Note: the PDK is modified. The flow below ran on ASAP7 with modified .lib files, in which the cells' delays, pin capacitances and power were randomly rescaled. The results are therefore not those of the original ASAP7. The other PDK files (.lef, .gds, wire RC) are unchanged.

[src/rtl/parallel_adder.sv]
// Ripple-carry adder built from a chain of 1-bit full-adder stages.
// Sum, per-stage carries and signed overflow are registered with a valid qualifier.
module parallel_adder #(
  parameter int unsigned WIDTH = 4
) (
  input  logic             clk,
  input  logic             rst,
  input  logic             in_valid,
  input  logic [WIDTH-1:0] r,
  input  logic [WIDTH-1:0] s,
  input  logic             ci,
  output logic [WIDTH-1:0] out,
  output logic [WIDTH-1:0] co,
  output logic             ovf,
  output logic             out_valid
);

  logic [WIDTH-1:0] c_in;
  logic [WIDTH-1:0] sum_d;
  logic [WIDTH-1:0] co_d;
  logic             ovf_d;

  logic [WIDTH-1:0] sum_q;
  logic [WIDTH-1:0] co_q;
  logic             ovf_q;
  logic             valid_q;

  for (genvar i = 0; i < WIDTH; i++) begin : g_stage
    if (i == 0) begin : g_first
      assign c_in[i] = ci;
    end else begin : g_chain
      assign c_in[i] = co_d[i-1];
    end

    assign sum_d[i] = r[i] ^ s[i] ^ c_in[i];
    assign co_d[i]  = (r[i] & s[i]) | (r[i] & c_in[i]) | (s[i] & c_in[i]);
  end

  // A single-bit adder has no sign boundary to cross.
  if (WIDTH > 1) begin : g_ovf
    assign ovf_d = co_d[WIDTH-1] ^ co_d[WIDTH-2];
  end else begin : g_no_ovf
    assign ovf_d = 1'b0;
  end

  always_ff @(posedge clk) begin
    if (rst) begin
      sum_q   <= '0;
      co_q    <= '0;
      ovf_q   <= 1'b0;
      valid_q <= 1'b0;
    end else begin
      valid_q <= in_valid;
      if (in_valid) begin
        sum_q <= sum_d;
        co_q  <= co_d;
        ovf_q <= ovf_d;
      end
    end
  end

  assign out       = sum_q;
  assign co        = co_q;
  assign ovf       = ovf_q;
  assign out_valid = valid_q;

endmodule

[config.mk]
export PLATFORM = asap7
export DESIGN_NAME = parallel_adder
export DESIGN_NICKNAME = d
export VERILOG_FILES = /design/src/rtl/parallel_adder.sv
export SDC_FILE = /design/constraint.sdc
export NUM_CORES = 1
export LEC_CHECK = 0
export ABC_AREA = 1
export BUFFER_PORTS_ARGS = -buffer_cell BUFx2_ASAP7_75t_R
export CAP_MARGIN = 20
export CORE_MARGIN = 0.75
export CORE_UTILIZATION = 44
export CORNER = WC
export DETAILED_ROUTE_END_ITERATION = 6
export GPL_ROUTABILITY_DRIVEN = 0
export PLACE_DENSITY = 0.75
export SYNTH_ARGS = -nofsm -noshare
export SYNTH_HDL_FRONTEND = slang
export SYNTH_SLANG_ARGS = --single-unit
export WC_NLDM_LIB_FILES = /design/modified/asap7sc7p5t_AO_RVT_SS_nldm_211120.lib /design/modified/asap7sc7p5t_INVBUF_RVT_SS_nldm_220122.lib /design/modified/asap7sc7p5t_OA_RVT_SS_nldm_211120.lib /design/modified/asap7sc7p5t_SIMPLE_RVT_SS_nldm_211120.lib /design/modified/asap7sc7p5t_SEQ_RVT_SS_nldm_220123.lib
[constraint.sdc]
# times in ps, capacitances in fF
create_clock -name clk -period 310 [get_ports clk]
set_clock_uncertainty 20 [all_clocks]
set_input_delay 0 -clock clk [delete_from_list [all_inputs] [get_ports clk]]
set_output_delay 0 -clock clk [all_outputs]
set_load 10 [all_outputs]
[asap7_excerpts/config.mk]
# Excerpt of asap7/config.mk
# A value set with ?= is a default, which the design's own settings replace.
export DONT_USE_CELLS          = *x1p*_ASAP7* *xp*_ASAP7*
export DONT_USE_CELLS          += SDF* ICG*
export MIN_ROUTING_LAYER       ?= M2
export MIN_CLK_ROUTING_LAYER   ?= M4
export MAX_ROUTING_LAYER       ?= M7
[asap7_excerpts/tech.lef]
# Excerpt of asap7/lef/asap7_tech_1x_201209.lef
LAYER M1
  TYPE ROUTING ;
  DIRECTION VERTICAL ;
  PITCH 0.036 ;
  WIDTH 0.018 ;
END M1
LAYER M2
  TYPE ROUTING ;
  DIRECTION HORIZONTAL ;
  WIDTH 0.018 ;
  PITCH 0.045 0.036 ;
END M2
LAYER M3
  TYPE ROUTING ;
  DIRECTION VERTICAL ;
  PITCH 0.036 ;
  WIDTH 0.018 ;
END M3
LAYER M4
  TYPE ROUTING ;
  DIRECTION HORIZONTAL ;
  PITCH 0.048 ;
  WIDTH 0.024 ;
END M4
LAYER M5
  TYPE ROUTING ;
  DIRECTION VERTICAL ;
  PITCH 0.048 ;
  WIDTH 0.024 ;
END M5
LAYER M6
  TYPE ROUTING ;
  DIRECTION HORIZONTAL ;
  PITCH 0.064 ;
  WIDTH 0.032 ;
END M6
LAYER M7
  TYPE ROUTING ;
  DIRECTION VERTICAL ;
  PITCH 0.064 ;
  WIDTH 0.032 ;
  TYPE ROUTING ;
  DIRECTION VERTICAL ;
END M7
# Excerpt of asap7/lef/asap7sc7p5t_28_R_1x_220121a.lef
SITE asap7sc7p5t
  CLASS CORE ;
  SIZE 0.054 BY 0.270 ;
END asap7sc7p5t
[asap7_excerpts/setRC.tcl]
# Excerpt of asap7/setRC.tcl
# kohm/um and fF/um, for estimates until the routed wires are extracted.
set_layer_rc -layer M2 -resistance 4.62311E-02 -capacitance 1.84542E-01
set_layer_rc -layer M3 -resistance 3.63251E-02 -capacitance 1.53955E-01
set_layer_rc -layer M4 -resistance 2.03083E-02 -capacitance 1.89434E-01
set_layer_rc -layer M5 -resistance 1.93005E-02 -capacitance 1.71593E-01
set_layer_rc -layer M6 -resistance 1.18619E-02 -capacitance 1.76146E-01
set_layer_rc -layer M7 -resistance 1.25311E-02 -capacitance 1.47030E-01
set_wire_rc -signal -resistance 3.23151E-02 -capacitance 1.73323E-01
set_wire_rc -clock -resistance 5.13971E-02 -capacitance 1.44549E-01
[asap7_excerpts/modified/cells.lib]
/* Modified .lib (not the original ASAP7 values) */
/* An excerpt, not the whole library; the values are the modified ones that the flow read. Cells:
   for some kinds of gate, the type with the most instances after synthesis (run 1). It also covers
   part of the worst setup path after synthesis (run 1). Delay tables are given for some arcs of
   that path, cut to the rows and columns near its slews and loads. Where several tables fit an
   arc's edges, the slowest sets its delay; tables that set no delay on this path are left out.
   Further tables are examples, with their first few index points only. All files have the units and
   conditions of the first. Other cells, attributes and tables are omitted. */
/* /design/modified/asap7sc7p5t_AO_RVT_SS_nldm_211120.lib (modified) */
library (asap7sc7p5t_AO_RVT_SS_nldm_211120) {
  delay_model : table_lookup;
  capacitive_load_unit (1,ff);
  leakage_power_unit : "1pW";
  time_unit : "1ps";
  voltage_unit : "1V";
  input_threshold_pct_fall : 50;
  input_threshold_pct_rise : 50;
  nom_voltage : 0.63;
  output_threshold_pct_fall : 50;
  output_threshold_pct_rise : 50;
  slew_lower_threshold_pct_fall : 10;
  slew_lower_threshold_pct_rise : 10;
  slew_upper_threshold_pct_fall : 90;
  slew_upper_threshold_pct_rise : 90;
  lu_table_template (delay_template_7x7_x1) {
    variable_1 : input_net_transition;
    variable_2 : total_output_net_capacitance;
  }
  cell (AOI21x1_ASAP7_75t_R) {
    area : 0.11664;
    leakage_power () {
      value : 2025.82;
    }
    pin (Y) {
      direction : output;
      function : "(!A1 * !B) + (!A2 * !B)";
      timing () {
        related_pin : "A1";
        timing_sense : negative_unate;
        timing_type : combinational;
        cell_rise (delay_template_7x7_x1) {
          index_1 ("5, 10, 20");
          index_2 ("0.36, 0.72");
          values ( \
            "13.249, 15.953", \
            "14.5567, 17.2805", \
            "17.0317, 19.8884" \
          );
        }
      }
    }
    pin (A1) {
      direction : input;
      capacitance : 0.772088;
    }
    pin (A2) {
      direction : input;
      capacitance : 0.664014;
    }
    pin (B) {
      direction : input;
      capacitance : 0.799762;
    }
  }
}
/* /design/modified/asap7sc7p5t_INVBUF_RVT_SS_nldm_220122.lib (modified) */
library (asap7sc7p5t_INVBUF_RVT_SS_nldm_211120) {
  lu_table_template (delay_template_7x7_x1) {
    variable_1 : input_net_transition;
    variable_2 : total_output_net_capacitance;
  }
  cell (BUFx6f_ASAP7_75t_R) {
    area : 0.1458;
    leakage_power () {
      value : 3111.74;
    }
    pin (Y) {
      direction : output;
      function : "A";
      timing () {
        related_pin : "A";
        timing_sense : positive_unate;
        timing_type : combinational;
        cell_rise (delay_template_7x7_x1) {
          index_1 ("5, 10, 20");
          index_2 ("2.88, 5.76, 11.52");
          values ( \
            "29.7736, 35.2659, 45.0106", \
            "32.5313, 38.1172, 47.7805", \
            "37.8309, 43.2774, 52.9396" \
          );
        }
      }
    }
    pin (A) {
      direction : input;
      capacitance : 0.996124;
    }
  }
  cell (INVx1_ASAP7_75t_R) {
    area : 0.04374;
    leakage_power () {
      value : 799.089;
    }
    pin (Y) {
      direction : output;
      function : "!A";
      timing () {
        related_pin : "A";
        timing_sense : negative_unate;
        timing_type : combinational;
        cell_rise (delay_template_7x7_x1) {
          index_1 ("20, 40, 80");
          index_2 ("1.44, 2.88");
          values ( \
            "26.2377, 38.4034", \
            "35.1423, 48.3466", \
            "47.162, 65.4004" \
          );
        }
        cell_fall (delay_template_7x7_x1) {
          index_1 ("20, 40, 80, 160");
          index_2 ("0.72, 1.44");
          values ( \
            "17.4509, 22.6148", \
            "23.5314, 30.8289", \
            "31.7342, 42.2539", \
            "42.9434, 57.4694" \
          );
        }
      }
    }
    pin (A) {
      direction : input;
      capacitance : 0.405136;
    }
  }
}
/* /design/modified/asap7sc7p5t_OA_RVT_SS_nldm_211120.lib (modified) */
library (asap7sc7p5t_OA_RVT_SS_nldm_211120) {
  lu_table_template (delay_template_7x7_x1) {
    variable_1 : input_net_transition;
    variable_2 : total_output_net_capacitance;
  }
  power_lut_template (power_template_7x7_x1) {
    variable_1 : input_transition_time;
    variable_2 : total_output_net_capacitance;
  }
  cell (OA21x2_ASAP7_75t_R) {
    area : 0.10206;
    leakage_power () {
      value : 1447.49;
    }
    pin (Y) {
      direction : output;
      function : "(A1 * B) + (A2 * B)";
      timing () {
        related_pin : "A1";
        timing_sense : positive_unate;
        timing_type : combinational;
        cell_rise (delay_template_7x7_x1) {
          index_1 ("40, 80, 160");
          index_2 ("1.44, 2.88, 5.76");
          values ( \
            "40.0532, 45.5849, 55.243", \
            "50.0302, 55.6693, 65.4812", \
            "63.9243, 69.8253, 79.671" \
          );
        }
      }
      internal_power () {
        related_pin : "B";
        when : "(!A1 * A2)";
        rise_power (power_template_7x7_x1) {
          index_1 ("5, 10");
          index_2 ("1.44, 2.88, 5.76");
          values ( \
            "0.205104, 0.214114, 0.222509", \
            "0.202235, 0.210927, 0.219467" \
          );
        }
      }
    }
    pin (A1) {
      direction : input;
      capacitance : 0.405274;
    }
    pin (A2) {
      direction : input;
      capacitance : 0.42891;
    }
    pin (B) {
      direction : input;
      capacitance : 0.41997;
    }
  }
}
/* /design/modified/asap7sc7p5t_SIMPLE_RVT_SS_nldm_211120.lib (modified) */
library (asap7sc7p5t_SIMPLE_RVT_SS_nldm_211120) {
  lu_table_template (delay_template_7x7_x1) {
    variable_1 : input_net_transition;
    variable_2 : total_output_net_capacitance;
  }
  power_lut_template (power_template_7x7_x1) {
    variable_1 : input_transition_time;
    variable_2 : total_output_net_capacitance;
  }
  cell (AND3x1_ASAP7_75t_R) {
    area : 0.08748;
    leakage_power () {
      value : 919.758;
    }
    pin (Y) {
      direction : output;
      function : "(A * B * C)";
      timing () {
        related_pin : "A";
        timing_sense : positive_unate;
        timing_type : combinational;
        cell_rise (delay_template_7x7_x1) {
          index_1 ("5, 10, 20");
          index_2 ("0.72, 1.44");
          values ( \
            "28.4794, 33.6603", \
            "29.5544, 34.7047", \
            "32.0186, 37.184" \
          );
        }
      }
    }
    pin (A) {
      direction : input;
      capacitance : 0.537695;
    }
    pin (B) {
      direction : input;
      capacitance : 0.50091;
    }
    pin (C) {
      direction : input;
      capacitance : 0.500136;
    }
  }
  cell (FAx1_ASAP7_75t_R) {
    area : 0.20412;
    leakage_power () {
      value : 1638.22;
    }
    pin (CON) {
      direction : output;
      function : "(!A * !B) + (!A * !CI) + (!B * !CI)";
      timing () {
        related_pin : "CI";
        timing_sense : negative_unate;
        timing_type : combinational;
        when : "(!A * B)";
        cell_rise (delay_template_7x7_x1) {
          index_1 ("20, 40, 80");
          index_2 ("0.72, 1.44");
          values ( \
            "29.1317, 37.7983", \
            "34.7247, 43.2619", \
            "44.5892, 54.7295" \
          );
        }
      }
      internal_power () {
        related_pin : "CI";
        when : "(!A * B)";
        rise_power (power_template_7x7_x1) {
          index_1 ("5, 10, 20");
          index_2 ("0.72, 1.44");
          values ( \
            "0.15911, 0.159677", \
            "0.15814, 0.159119", \
            "0.155676, 0.156896" \
          );
        }
      }
    }
    pin (SN) {
      direction : output;
      function : "(A * B * !CI) + (A * !B * CI) + (!A * B * CI) + (!A * !B * !CI)";
      timing () {
        related_pin : "CI";
        timing_sense : positive_unate;
        timing_type : combinational;
        when : "(A * !B)";
        cell_rise (delay_template_7x7_x1) {
          index_1 ("40, 80, 160");
          index_2 ("0.72, 1.44");
          values ( \
            "55.7135, 74.1383", \
            "65.3437, 85.123", \
            "79.8449, 102.925" \
          );
        }
      }
    }
    pin (A) {
      direction : input;
      capacitance : 1.14337;
    }
    pin (B) {
      direction : input;
      capacitance : 1.25104;
    }
    pin (CI) {
      direction : input;
      capacitance : 0.949348;
    }
  }
  cell (NAND2x1_ASAP7_75t_R) {
    area : 0.08748;
    leakage_power () {
      value : 693.532;
    }
    pin (Y) {
      direction : output;
      function : "(!A) + (!B)";
      timing () {
        related_pin : "A";
        timing_sense : negative_unate;
        timing_type : combinational;
        cell_rise (delay_template_7x7_x1) {
          index_1 ("5, 10, 20");
          index_2 ("0.72, 1.44, 2.88");
          values ( \
            "14.0395, 18.4912, 27.2071", \
            "15.5816, 20.0715, 28.8236", \
            "18.8996, 23.3623, 32.1147" \
          );
        }
      }
    }
    pin (A) {
      direction : input;
      capacitance : 0.628931;
    }
    pin (B) {
      direction : input;
      capacitance : 0.628622;
    }
  }
  cell (NOR2x1_ASAP7_75t_R) {
    area : 0.08748;
    leakage_power () {
      value : 825.043;
    }
    pin (Y) {
      direction : output;
      function : "(!A * !B)";
      timing () {
        related_pin : "A";
        timing_sense : negative_unate;
        timing_type : combinational;
        cell_rise (delay_template_7x7_x1) {
          index_1 ("5, 10");
          index_2 ("0.72, 1.44, 2.88");
          values ( \
            "16.5942, 22.1278, 33.0743", \
            "18.5364, 24.1111, 35.1025" \
          );
        }
      }
    }
    pin (A) {
      direction : input;
      capacitance : 0.676948;
    }
    pin (B) {
      direction : input;
      capacitance : 0.688071;
    }
  }
}
/* /design/modified/asap7sc7p5t_SEQ_RVT_SS_nldm_220123.lib (modified) */
library (asap7sc7p5t_SEQ_RVT_SS_nldm_220123) {
  lu_table_template (delay_template_7x7) {
    variable_1 : input_net_transition;
    variable_2 : total_output_net_capacitance;
  }
  power_lut_template (passive_power_template_7x1) {
    variable_1 : input_transition_time;
  }
  cell (DFFHQNx1_ASAP7_75t_R) {
    area : 0.2916;
    leakage_power () {
      value : 3526.03;
    }
    pin (QN) {
      direction : output;
      function : "IQN";
      timing () {
        related_pin : "CLK";
        timing_sense : non_unate;
        timing_type : rising_edge;
        cell_rise (delay_template_7x7) {
          index_1 ("5, 10, 20");
          index_2 ("0.72, 1.44");
          values ( \
            "57.8705, 64.2891", \
            "59.3884, 65.8027", \
            "62.4798, 68.8899" \
          );
        }
      }
    }
    pin (CLK) {
      direction : input;
      capacitance : 0.437705;
      internal_power () {
        when : "(!D * !QN)";
        fall_power (passive_power_template_7x1) {
          index_1 ("5, 10, 20");
          values ( \
            "0.7627, 0.759146, 0.752222" \
          );
        }
      }
    }
    pin (D) {
      direction : input;
      capacitance : 0.514231;
    }
    ff (IQN,IQNN) {
      clocked_on : "CLK";
      next_state : "!D";
    }
  }
}
# results with the modified .lib
## Use of the excerpt's cells after synthesis (run 1)

Instances and area:

| library cell | count | total area (µm²) |
|---|---|---|
| INVx1 | 11 | 0.481 |
| DFFHQNx1 | 10 | 2.916 |
| OA21x2 | 8 | 0.816 |
| NAND2x1 | 6 | 0.525 |
| BUFx6f | 5 | 0.729 |
| FAx1 | 4 | 0.816 |
| AOI21x1 | 3 | 0.350 |
| NOR2x1 | 2 | 0.175 |
| AND3x1 | 1 | 0.087 |
| other types (4) | 13 | 1.021 |
| total | 63 | 7.917 |

## Worst setup path after synthesis (run 1), arc by arc

Ideal clock, no wire load.

| launch | value |
|---|---|
| path type | input-to-reg |
| input arrival | 0.0 ps |

Arc by arc:

| library cell | timing arc | edge in and out | input slew (ps) | output load (fF) | arc delay (ps) | output arrival (ps) |
|---|---|---|---|---|---|---|
| FAx1 | B to CON | fall to rise | 0.0 | 0.41 | 23.9 | 23.9 |
| INVx1 | A to Y | rise to fall | 42.4 | 1.38 | 30.9 | 54.7 |
| FAx1 | CI to CON | fall to rise | 31.9 | 1.34 | 39.9 | 94.6 |
| FAx1 | CI to CON | rise to fall | 65.0 | 1.03 | 37.7 | 132.4 |
| INVx1 | A to Y | fall to rise | 44.2 | 1.57 | 37.7 | 170.1 |
| FAx1 | CI to SN | rise to rise | 44.9 | 0.40 | 48.7 | 218.7 |
| OA21x2 | A1 to Y | rise to rise | 42.6 | 1.00 | 39.0 | 257.7 |
| BUFx6f | A to Y | rise to rise | 16.0 | 0.51 | 31.2 | 288.9 |

| end of the path | value |
|---|---|
| arrival time | 288.9 ps |
| data required time | 266.7 ps |
| setup slack | -22.3 ps |

# results with the modified .lib
==> summary.txt, run 1 <==
Worst hold path
  – Hold Path Sink: co[2]$_SDFFE_PP0P_
  – Hold WC Path Type: in2reg
  – Hold Crit Depth: 4
  – Hold_sp: in_valid

Drt
  – Via-per-instance ratio: 4.462
  – Post-route ant nets: 0
  – Via count: 580
  – DRC viols: 0
  – DRT Pass-1 Iters: 1
  – Initial DRC count: 0
  – Wirelength per Cell: 0.9615 um
  – Final WL: 125 um

STA
  – Relative slew slack: 63.45%
  – Period utilisation layout: 94.36%
  – Max-slew violation count: 0
  – Final hold viol count: 0
  – Worst hold slack: 7.408 ps
  – Unrepaired setup endpoints after global routing: false
  – Setup Viol. Count Final: 0
  – Worst-Margin Slew: 117.0 ps
  – Fmax achieved: 3419 MHz
  – Final worst path period need: 292.5 ps

Run
  – Max-cap violations: 0

Power
  – Tot Pwr: 0.0001109 W
  – Worst vdd ir: 0.003179 V
  – P_leak: 97.60 nW
  – Power per Cell Area: 9907 nW/um^2

Clock network
  – Clock sink total: 10
  – CTS Buffer Depth: 2
  – H-tree Lvls: 1
  – CTS root buffer: BUFx2
  – CTS buffer count: 3
  – Clock network latency to the later pin of the worst-skew pair: 87 ps
  – CTS-repair resized insts: 0
  – Reg clk slew, reported paths: 44 ps
  – TritonCTS clock tree: built

Floorplanning
  – Starting Density: 46.41%
  – Die W: 5.741 um
  – Core area: 17.06 sq um
  – IO Pins: 22
  – Row count: 15
  – Die Footprint: 32.96 sq um
  – Vert. Die Dim: 5.741 um

Synth
  – Post-Syn Area: 7.917 sq um
  – Top-area cell type share of the netlist area: 36.83%
  – Post-synth cell types: 13
  – Yosys top cell by area: DFFHQNx1
  – Largest cells by area after synthesis: DFFHQNx1 37%, FAx1 10%, OA21x2 10%
  – Post-Syn Instances: 63
  – Sequential share of the synthesized area: 36.83%
  – Syn avg cell area: 0.1257 sq um
  – Post-Syn Nets: 79
  – #FFs+latches synth: 10
  – Synthesis Warnings: 1

Worst setup path
  – Critical Path End Type: register
  – Worst Path Max Fanout: 2
  – Critical Path AT: 342 ps
  – Reg2reg end: out[0]$_SDFFE_PP0P_
  – Req. time, crit path: 360 ps
  – Flop2flop setup slack: 103 ps
  – CP Launch Type: input pin
  – Critical path class: in2reg
  – R2R depth: 3
  – Reg2reg start: out[0]$_SDFFE_PP0P_

Global routing
  – GRT overflow: 0
  – Total GRT Usage: 5.312%
  – Pin count of the biggest net entering global routing: 11
  – Vias in the first global route: 645
  – First-pass GRT wire length: 225 um

Layout
  – Layout cell share with drive strength beyond 1: 60.00%
  – Most frequent cells in the layout: 41 x BUFx2, 10 x DFFHQNx1, 9 x INVx1, 9 x INVx2, 8 x OA21x2
  – Commonest non-fill, non-tap cell in the layout: BUFx2
  – NumNets Final: 117
  – # diodes: 0
  – Fin util: 65.64%
  – P&R area growth vs syn: 41.43%

Placement
  – HPWL after DPL: 91.60 um
  – PortBufs: 21

Run status
  – Status: finished clean
[through the flow]
step	setup TNS (ps)	cells	worst slack, ps	instance area, sq um
2_1_floorplan	-11.39	63	-11.39	7.946
3_3_place_gp	-39.90	109	-25.64	9.623
3_5_place_dp	-55.97	109	-33.58	9.623
4_1_cts	0	130	18.87	11.20
5_1_grt	0	130	6.383	11.20
6_report	0	130	17.49	11.20
[cell type report]
class / instances / area [sq um]
clock buffers: 4 / 0.3353
fillers: 106 / 5.861
inverters: 19 / 1.035
multi-input cells: 29 / 3.266
flip-flops and latches: 10 / 2.916
well taps: 30 / 0.8748
repair buffers: 38 / 2.770
[routing by layer]
layer / vias to the layer above / wire, um / track usage [%]
M7: - / 0 / 0
M4: 16 / 10 / 1.911
M3: 30 / 61 / 11.05
M1: 247 / - / -
M6: 0 / 0 / 0
M2: 287 / 44 / 8.999
M5: 0 / 8 / 4.117
[cells by family after synthesis]
kind of cell,count (synthesis),share of synthesized area [%]
buffers and inverters,24,21.92
AOI/OAI and AO/OA,16,20.99
DFF,10,36.83
and+or+nand+nor,9,9.945
adders and majority gates,4,10.31
[critical path, stage by stage]
cell and delay (ps):
BUFx2 34, BUFx2 44, FAx1 32, INVx2 27, FAx1 47, FAx1 42
INVx2 30, FAx1 48, OA21x2 38
[cells in the mapped netlist]
cell       n
INVx1     11
FAx1       4
BUFx6f     5
NOR2x1     2
NAND2x1    6
AND3x1     1
INVx2      7
AOI21x1    3
DFFHQNx1  10
OAI21x1    2
AO21x1     3
INVx6      1
OA21x2     8
[worst max path at each step]
stage	to	slack, ps	from
6_report	out[3]$_SDFFE_PP0P_	17	r[0]
5_1_grt	out[3]$_SDFFE_PP0P_	6	r[0]
4_1_cts	co[1]	19	co[1]$_SDFFE_PP0P_
3_5_place_dp	out[3]$_SDFFE_PP0P_	-34	s[0]
3_3_place_gp	out[3]$_SDFFE_PP0P_	-26	s[0]
2_1_floorplan	out[3]$_SDFFE_PP0P_	-11	s[0]
[power breakdown]
group | total (W) | switching (W) | internal [W]
Clock | 0.0000240 | 0.0000104 | 0.0000136
Combinational | 0.0000308 | 0.0000167 | 0.0000140
Sequential | 0.0000561 | 0.000000889 | 0.0000552
Total | 0.000111 | 0.0000280 | 0.0000828
[repair_timing]
| action | 4_1_cts | 5_1_grt |
|---|---|---|
| hold endpoints to repair | 10 | 0 |
| setup buffers | 0 | 0 |
| hold buffers | 17 | 0 |
[sequential cells by signal, summed over array words and instances, names as in the netlist]
register   count
out            4
co             4
ovf            1
out_valid      1
Note: power is estimated with default switching activity, not from simulation.
==> run 2: changes to the inputs <==
--- a/config.mk
+++ b/config.mk
@@ -14,6 +14,7 @@
 export DETAILED_ROUTE_END_ITERATION = 6
 export GPL_ROUTABILITY_DRIVEN = 0
 export PLACE_DENSITY = 0.75
+export SETUP_SLACK_MARGIN = 20.0
 export SYNTH_ARGS = -nofsm -noshare
 export SYNTH_HDL_FRONTEND = slang
 export SYNTH_SLANG_ARGS = --single-unit
# results with the modified .lib
==> run 2 against run 1 <==
Against the previous run:
- hold slack got worse by 0.29 ps
- largest cell class unchanged
- critical endpoint is now out_valid
- wire length decreased by 2.4%
- critical path type is now reg2out
- sequential share of layout area about the same
- via count increased by 1.6%
==> summary.txt, run 2 (same netlist as run 1, synthesis figures left out) <==
Run status
  – Status: finished clean

Global routing
  – Total GRT Usage: 5.268% (-0.044 points)
  – First-pass GRT wire length: 223 um (-0.89%)
  – Pin count of the biggest net entering global routing: 11 (unchanged)
  – GRT overflow: 0 (unchanged)
  – Vias in the first global route: 634 (-1.7%)

Worst setup path
  – CP Launch Type: register
  – Family with the most delay on the worst path: buffers and inverters
  – Critical path class: reg2out
  – Req. time, crit path: 290 ps (-70 ps)
  – Crit-path max cell delay: 84 ps (+37 ps)
  – Critical Path End Type: primary output
  – CP max-delay cell: BUFx2
  – Crit path cell chain: INVx1 > BUFx2
  – Source of the critical timing path: out_valid$_SDFF_PP0_
  – Reg2reg start: out[0]$_SDFFE_PP0P_
  – Worst Path Max Fanout: 1 (-1)
  – Critical Path AT: 258 ps (-85 ps)
  – Worst path bufs/invs: 2 (-2)

Power
  – Worst vdd ir: 0.003237 V (+1.8%)
  – Clock power share: 21.5% (-0.2 points)
  – Tot Pwr: 0.0001116 W (+0.59%)
  – Power per Cell Area: 9979 nW/um^2 (+0.72%)
  – P_leak: 100.2 nW (+2.6%)
  – Pint: 0.00008349 W (+0.81%)
  – Sequential power share: 50.3% (-0.3 points)
  – Switching Share: 25.09% (-0.16 points)
  – Logic pwr share: 28.2% (+0.4 points)
  – Net Switching: 0.00002800 W (about the same)

Layout
  – Most frequent cells in the layout: 30 x BUFx2, 10 x DFFHQNx1, 9 x INVx1, 9 x INVx2, 9 x BUFx3
  – # diodes: 0 (unchanged)
  – P&R area growth vs syn: 41.25%
  – NumNets Final: 115 (-1.7%)
  – Commonest non-fill, non-tap cell in the layout: BUFx2
  – Layout cell share with drive strength beyond 1: 59.18% (-0.82 points)

Clock network
  – Clock sink total: 10 (unchanged)
  – Setup Fix Bufs, Post-CTS: 0 (unchanged)
  – CTS root buffer: BUFx2
  – Clock network latency to the later pin of the worst-skew pair: 87 ps (about the same)
  – Reg clk slew, reported paths: 45 ps (about the same)
  – CTS Buffer Depth: 2 (unchanged)
  – CTS buffer count: 3 (unchanged)
  – TritonCTS clock tree: built
  – H-tree Lvls: 1 (unchanged)

Drt
  – Wl on M2: 43 um (-2.3%)
  – Via-per-instance ratio: 4.602 (+3.1%)
  – Wirelength per Cell: 0.9531 um (-0.88%)
  – DRC viols: 0 (unchanged)
  – M3 wire len: 58 um (-4.9%)
  – Final WL: 122 um (-2.4%)
  – Initial DRC count: 0 (unchanged)
  – Post-route ant nets: 0 (unchanged)
  – DRT Pass-1 Iters: 1 (unchanged)
  – Via count: 589 (+1.6%)
  – M4 wire len: 11 um (+10%)

STA
  – Worst hold slack: 7.116 ps (-0.2925 ps)
  – Setup Viol. Count Final: 0 (unchanged)
  – Final worst path period need: 277.6 ps (-14.89 ps)
  – Worst-Margin Slew: 116.6 ps (-0.4149 ps)
  – Final hold viol count: 0 (unchanged)
  – Final setup margin: 32.38 ps (+14.89 ps)
  – Unrepaired setup endpoints after global routing: false
  – Fmax achieved: 3602 MHz (+5.4%)
  – Max-slew violation count: 0 (unchanged)
  – Setup TNS: 0 ps (unchanged)
  – Period utilisation layout: 89.56% (-4.8 points)
  – Relative slew slack: 63.58% (+0.13 points)

Placement
  – Dpl ws: -33.58 ps (unchanged)
  – HPWL after DPL: 91.60 um (unchanged)
  – PortBufs: 21 (unchanged)

Floorplanning
  – Row count: 15 (unchanged)
  – Vert. Die Dim: 5.741 um (unchanged)
  – Die W: 5.741 um (unchanged)
  – Die Footprint: 32.96 sq um (unchanged)
  – Starting Density: 46.41% (unchanged)
  – Core area: 17.06 sq um (unchanged)
  – IO Pins: 22 (unchanged)

Worst hold path
  – Hold WC Path Type: in2reg
  – Hold_sp: in_valid

Run
  – Max-cap violations: 0 (unchanged)
## run 2: changes by cell type in the layout (fill, tap and decap cells not counted)
cell,before,now
BUFx3,0,9
BUFx2,41,30
## run 2: final cells by class
type,count,area (sq um)
inverters,19,1.035
fillers,101,5.876
clock buffers,4,0.3353
repair buffers,36,2.756
well taps,30,0.8748
multi-input cells,29,3.266
flip-flops and latches,10,2.916
## run 2: timing repair
item                                    4_1_cts  5_1_grt
hold buffers                                 15        0
endpoints found under the hold margin        10        0
resized for setup                             2        7
endpoints found under the setup margin        2        7
## run 2: tightest hold or removal path: stages
cell and delay [ps]:
BUFx2 27, BUFx2 62, NAND2x1 25, AND3x1 22
## run 2: path summary, 6_finish.rpt
kind / slack (ps) / cells after the start / to
worst max register to register: 103 / 3 / out[0]$_SDFFE_PP0P_
worst min register to register: 43 / 1 / out[1]$_SDFFE_PP0P_
worst min-delay path: 7 / 4 / co[2]$_SDFFE_PP0P_
worst max-delay path: 32 / 2 / out_valid
## run 2: power by group through the flow
stage	clock network (W)	logic (W)	registers [W]
floorplan	0	0.0000238	0.0000581
global placement	0	0.0000264	0.0000581
CTS	0.0000241	0.0000308	0.0000561
detailed placement	0	0.0000264	0.0000582
finish	0.0000240	0.0000314	0.0000561
global route	0.0000252	0.0000328	0.0000562
## run 2: layer usage
metal / global-route usage (%) / part of all wire [%] / vias to the layer above
M7: 0 / 0 / -
M6: 0 / 0 / 0
M5: 4.117 / 6.6 / 0
M4: 1.783 / 9.0 / 16
M3: 10.56 / 48 / 31
M2: 9.449 / 35 / 299
M1: - / - / 243
## run 2: through the flow
stage	area [sq um]	cells	util [%]
floorplan	7.946	63	-
global placement	9.623	109	56.41
detailed placement	9.623	109	56.41
CTS	11.08	128	64.96
global route	11.18	128	65.56
finish	11.18	128	65.56
